===== src/rtl/trap_ctrl.sv =====
// Trap sequencer: captures an exception/interrupt/MRET, pulses the CSR commit,
// flushes the pipeline, then redirects fetch. Optional interrupt path: TRAP_CTRL_IRQ_EN.
module trap_ctrl #(
  parameter int unsigned FLUSH_CYCLES = 4
) (
  input  logic        clk_i,
  input  logic        rst_ni,
  input  logic        exc_valid_i,
  input  logic [31:0] exc_pc_i,
  input  logic [30:0] exc_mcause_i,
  input  logic        irq_i,
  input  logic [31:0] irq_pc_i,
  input  logic        mret_i,
  input  logic [31:0] trap_handler_addr_i,
  input  logic [31:0] mepc_i,
  input  logic        redirect_ready_i,
  output logic        trap_valid_o,
  output logic [31:0] trap_pc_o,
  output logic [30:0] trap_mcause_o,
  output logic        trap_is_interrupt_o,
  output logic        flush_o,
  output logic        redirect_valid_o,
  output logic [31:0] redirect_pc_o,
  output logic        busy_o,
  output logic [1:0]  state_o
);

  typedef enum logic [1:0] {IDLE, CAPTURE, FLUSH, REDIRECT} state_t;

  localparam logic [3:0] CNT_LOAD = 4'(FLUSH_CYCLES - 1);

  state_t      state;
  logic [3:0]  cnt;
  logic        armed;
  logic        is_mret;
  logic [31:0] mret_pc;

  // Handler alignment bits are dropped; irq inputs are dead when the irq path is compiled out.
  wire unused_ok = ^{irq_i, irq_pc_i, trap_handler_addr_i[1:0]};

  assign state_o = state;

  // Redirect handshake: redirect_valid_o rises on REDIRECT entry and stays high with
  // redirect_pc_o frozen; the transfer happens on any edge where valid && ready.
  always_ff @(posedge clk_i or negedge rst_ni) begin
    if (!rst_ni) begin
      state               <= IDLE;
      cnt                 <= 4'd0;
      armed               <= 1'b0;
      is_mret             <= 1'b0;
      mret_pc             <= 32'd0;
      trap_valid_o        <= 1'b0;
      trap_pc_o           <= 32'd0;
      trap_mcause_o       <= 31'd0;
      trap_is_interrupt_o <= 1'b0;
      flush_o             <= 1'b0;
      redirect_valid_o    <= 1'b0;
      redirect_pc_o       <= 32'd0;
      busy_o              <= 1'b0;
    end else begin
      // The first edge out of reset only arms event sampling.
      armed        <= 1'b1;
      trap_valid_o <= 1'b0;
      case (state)
        IDLE: begin
          if (armed) begin
            if (exc_valid_i) begin
              trap_pc_o           <= exc_pc_i;
              trap_mcause_o       <= exc_mcause_i;
              trap_is_interrupt_o <= 1'b0;
              is_mret             <= 1'b0;
              trap_valid_o        <= 1'b1;
              flush_o             <= 1'b1;
              busy_o              <= 1'b1;
              state               <= CAPTURE;
`ifdef TRAP_CTRL_IRQ_EN
            end else if (irq_i) begin
              trap_pc_o           <= irq_pc_i;
              trap_mcause_o       <= 31'd11;
              trap_is_interrupt_o <= 1'b1;
              is_mret             <= 1'b0;
              trap_valid_o        <= 1'b1;
              flush_o             <= 1'b1;
              busy_o              <= 1'b1;
              state               <= CAPTURE;
`endif
            end else if (mret_i) begin
              mret_pc <= mepc_i;
              is_mret <= 1'b1;
              cnt     <= CNT_LOAD;
              flush_o <= 1'b1;
              busy_o  <= 1'b1;
              state   <= FLUSH;
            end
          end
        end
        CAPTURE: begin
          cnt   <= CNT_LOAD;
          state <= FLUSH;
        end
        FLUSH: begin
          if (cnt == 4'd0) begin
            redirect_valid_o <= 1'b1;
            redirect_pc_o    <= is_mret ? mret_pc : {trap_handler_addr_i[31:2], 2'b00};
            state            <= REDIRECT;
          end else begin
            cnt <= cnt - 4'd1;
          end
        end
        REDIRECT: begin
          if (redirect_ready_i) begin
            redirect_valid_o <= 1'b0;
            flush_o          <= 1'b0;
            busy_o           <= 1'b0;
            state            <= IDLE;
          end
        end
        default: state <= IDLE;
      endcase
    end
  end

endmodule


===== config.mk =====
export PLATFORM = ihp-sg13g2
export DESIGN_NAME = trap_ctrl
export DESIGN_NICKNAME = d
export VERILOG_FILES = /design/src/rtl/trap_ctrl.sv
export SDC_FILE = /design/constraint.sdc
export NUM_CORES = 1
export LEC_CHECK = 0
export ABC_AREA = 1
export BUFFER_PORTS_ARGS = -buffer_cell sg13g2_buf_2
export CORE_MARGIN = 35
export CORE_UTILIZATION = 50
export CTS_CLUSTER_SIZE = 8
export DETAILED_ROUTE_END_ITERATION = 8
export GPL_ROUTABILITY_DRIVEN = 1
export PLACE_DENSITY = 0.8
export SLEW_MARGIN = 20
export SYNTH_ARGS = -nofsm -noshare
export SYNTH_HDL_FRONTEND = slang
export SYNTH_SLANG_ARGS = --single-unit

===== constraint.sdc =====
create_clock -name clk_i -period 1.4 [get_ports clk_i]
set_clock_uncertainty 0.15 [all_clocks]
set_input_delay 0.07 -clock clk_i [delete_from_list [all_inputs] [get_ports clk_i]]
set_output_delay 0.07 -clock clk_i [all_outputs]
set_load 0.02 [all_outputs]

==> impl_results.md <==
* Top cells by area, synth: dfrbpq_1 61%, mux2_1 9.8%, o21ai_1 5.5%
* Worst Hold Endpoint: mret_pc[1]$_DFFE_PN0P_
* Setup violations, final at 0
* Critical Path RT at 1480 ps
* Share of the synthesized area in the top cell type at 0.606
* Worst skew pair latency at between 300 and 400 ps
* Gate Count Post-Synth at 515
* Max stage delay on crit path at about 270 ps
* Sw Ratio at 0.274
* Sequential group share of total power at 0.465
* Most instantiated cells after synthesis: 138 x dfrbpq_1, 67 x o21ai_1, 60 x mux2_1, 53 x nand2_1, 40 x inv_1
* N_taps at 0
* FF+latch count, synth at 138
* CTS tree: built
* Total power at 18.5 mW
* Hold violation count in the final report at 0
* Critical path endpoint category: flip-flop
* Max-fanout violation count at 1
* Critical path buffers and inverters at 4
* VDD IR-drop max at between 40000 and 50000 uV
* 1st-iter DRT viols at 334
* Drc violations at 0
* Failing checks: fanout limit
* Minimum clock period at 1330 ps
* Power per cell area at 1090 nW/um2
* Synth warnings at 1
* Starting density of the core at 0.520
* Crit path arrival time at approximately 1400 ps
* Syn Std Cell Area at between 10000 and 15000 um2
* Post-DRT Antenna Nets at 0
* Comb power frac at 0.271
* Pin count of the biggest net entering global routing at 17
* Post-layout util at 0.786
* Area growth syn-to-layout at 51.2%
* Top Ports at 267
* Critical path type: flip-flop to flip-flop
* Die area at 48100 um2
* Slew Limit Fails at 0
* Number of max-cap violations at 0
* Leakage power at 493 nW
* Most frequent cell after synthesis: dfrbpq_1
* R2R Path End: redirect_pc_o[2]$_DFFE_PN0P_
* Hold wc startpoint: mepc_i[1]
* Seq. cell area at 6760 um2
* Horiz. Die Dim at 219 um
* Core Area at 21400 um2
* Cell Int Power at 13.4 mW
* Post-synth top flop: dfrbpq_1
* # rows at 38
* Slew HR at 0.907
* Post-Syn Nets at 680
* DP HPWL at 22800 um
* Vias per cell at 5.84
* CTS Buffer Depth at 3
* First-pass GRT wire length at 48600 um
* Startpoint Class: flip-flop
* Leading area contributor after synthesis: dfrbpq_1
* CTS buffer count at 49
* IO Port Bufs at 230
* Family with the most delay on the worst path: buffers and inverters
* Root Driver: buf_8
* FF-to-FF setup slack at between 70 and 80 ps
* DRT Pass-1 Iters at 4
* Vias in the first global route at 5856
* R2r worst-path depth at 8
* Clock power share at 0.265
* WL final at 34700 um
* Nets at 1136
* Cell Chain, Critical Path: inv_2, nor2_2, inv_2, nor2_2, buf_8, buf_1, nor2_1, a21oi_2
* Via count at 5717
* Worst Max-Slew Pin Slew at 233 ps
* Proportion of layout cells with a drive suffix above 1 at 0.365
* Antenna violations before repair at 0
* Slowest stage cell on the critical path: dfrbpq_1
* Synth unique cells at 25
* Reg2Reg Launch Point: state_o[1]$_DFFE_PN0P_
* Number of diodes at 0
* Status: complete, but fails checks
* Total negative slack at 0 ps
* GPL Wtd Cong at 0.622
* Sw power at between 5 and 6 mW
* Syn avg cell area at 21.6 um2
* H-tree level count at 5
* Hold-critical path depth at 4
* Post-CTS Setup Repair Bufs at 0
* Period Utilization, post-route at 0.949
* Hold crit path type: primary input to flip-flop
* Gr ovfl total at 0
* Max Fclk at 0.753 GHz
* Post-DR wirelength/cell at 35.4 um
* Clock slew at reported path FFs at 30 ps
* Filler instances at a little under 700
* Multi-input gate area at roughly 3300 um2
* CP max FO at 8
* RSZ-0062 raised after global routing: false
* Seq/Total Area, Yosys at 0.606
* GRT Overall Usage at 0.0914
* Die height at 219 um
* Clock sinks at 138
==> power groups by stage <==
stage | combinational [mW] | clock, mW | sequential (mW)
3_5_place_dp | 4.59 | 0 | 8.49
5_1_grt | 5.35 | 5.09 | 8.68
3_3_place_gp | 4.42 | 0 | 8.43
4_1_cts | 4.85 | 4.86 | 8.49
6_report | 5.00 | 4.88 | 8.58
2_1_floorplan | 2.19 | 0 | 9.07
==> layer usage <==
layer   vias to the layer above  global-route usage  wire (um)
Metal5                        -            0.000432         63
Metal4                        8             0.00286       1120
Metal3                      202               0.151      16000
Metal2                     2781               0.218      17500
Metal1                     2726                   -          -
==> repair_timing <==
| action | in CTS | in global routing |
|---|---|---|
| hold buffers | 130 | 0 |
| endpoints found under the setup margin | 0 | 5 |
| gates resized for setup | 0 | 2 |
| endpoints found under the hold margin | 152 | 0 |
==> through the flow <==
step	hold WS, ps	cell area (um2)	std cells	setup slack [ps]
final	104	16900	979	72.0
after global routing	97.8	16900	979	1.59
after CTS	87.8	16900	979	65.5
after detailed placement	79.4	13200	790	66.9
after global placement	75.4	13200	790	122
after floorplan	-0.738	11100	515	295
==> worst min-delay path: stages <==
cell	delay, ps
dlygate4sd3_1	360
buf_2	70
inv_1	30
o21ai_1	50
==> cell type report <==
cell class                      count  share of cell area
Clock buffer                       49              0.0892
Clock inverter                     10             0.00323
Inverter                           44              0.0146
Multi-Input combinational cell    301               0.199
Sequential cell                   138               0.401
Tie cell                            2            0.000861
Timing Repair Buffer              435               0.292
==> layout by cell type, fill, tap and decap left out, types with 6 or more instances in the layout <==
master           n
mux2_1          60
dlygate4sd3_1  130
buf_1           43
buf_4            8
dfrbpq_1       138
buf_16          16
nand2_1         53
a21oi_2         30
o21ai_1         67
buf_2          249
buf_8           38
nand3_1          6
inv_1           50
nand2b_1        33
nor2_1          32
==> sequential cells by signal (all words and copies together) (netlist names) <==
signal	cells
busy_o	1
redirect_valid_o	1
trap_pc_o	32
is_mret	1
redirect_pc_o	32
state_o	2
cnt	4
trap_mcause_o	31
trap_valid_o	1
armed	1
mret_pc	32
==> cells by family (layout without fill, tap and decap cells) <==
kind of cell / after synthesis / after routing / synth area share
compound gates: 102 / 102 / 0.0978
other cells: 2 / 2 / 0.00130
mux: 63 / 63 / 0.103
simple gates: 136 / 136 / 0.0994
buf+inv: 74 / 538 / 0.0921
flops: 138 / 138 / 0.606
==> worst max-delay path by stage <==
stage	cells past startpoint	startpoint	slack, ps	to
global placement	8	state_o[1]$_DFFE_PN0P_	120	redirect_pc_o[19]$_DFFE_PN0P_
floorplan	8	state_o[1]$_DFFE_PN0P_	290	redirect_pc_o[22]$_DFFE_PN0P_
CTS	8	state_o[1]$_DFFE_PN0P_	70	redirect_pc_o[19]$_DFFE_PN0P_
detailed placement	8	state_o[1]$_DFFE_PN0P_	70	redirect_pc_o[19]$_DFFE_PN0P_
global route	8	state_o[1]$_DFFE_PN0P_	2	redirect_pc_o[11]$_DFFE_PN0P_
finish	8	state_o[1]$_DFFE_PN0P_	70	redirect_pc_o[2]$_DFFE_PN0P_
Note: power is estimated with default switching activity, not from simulation.
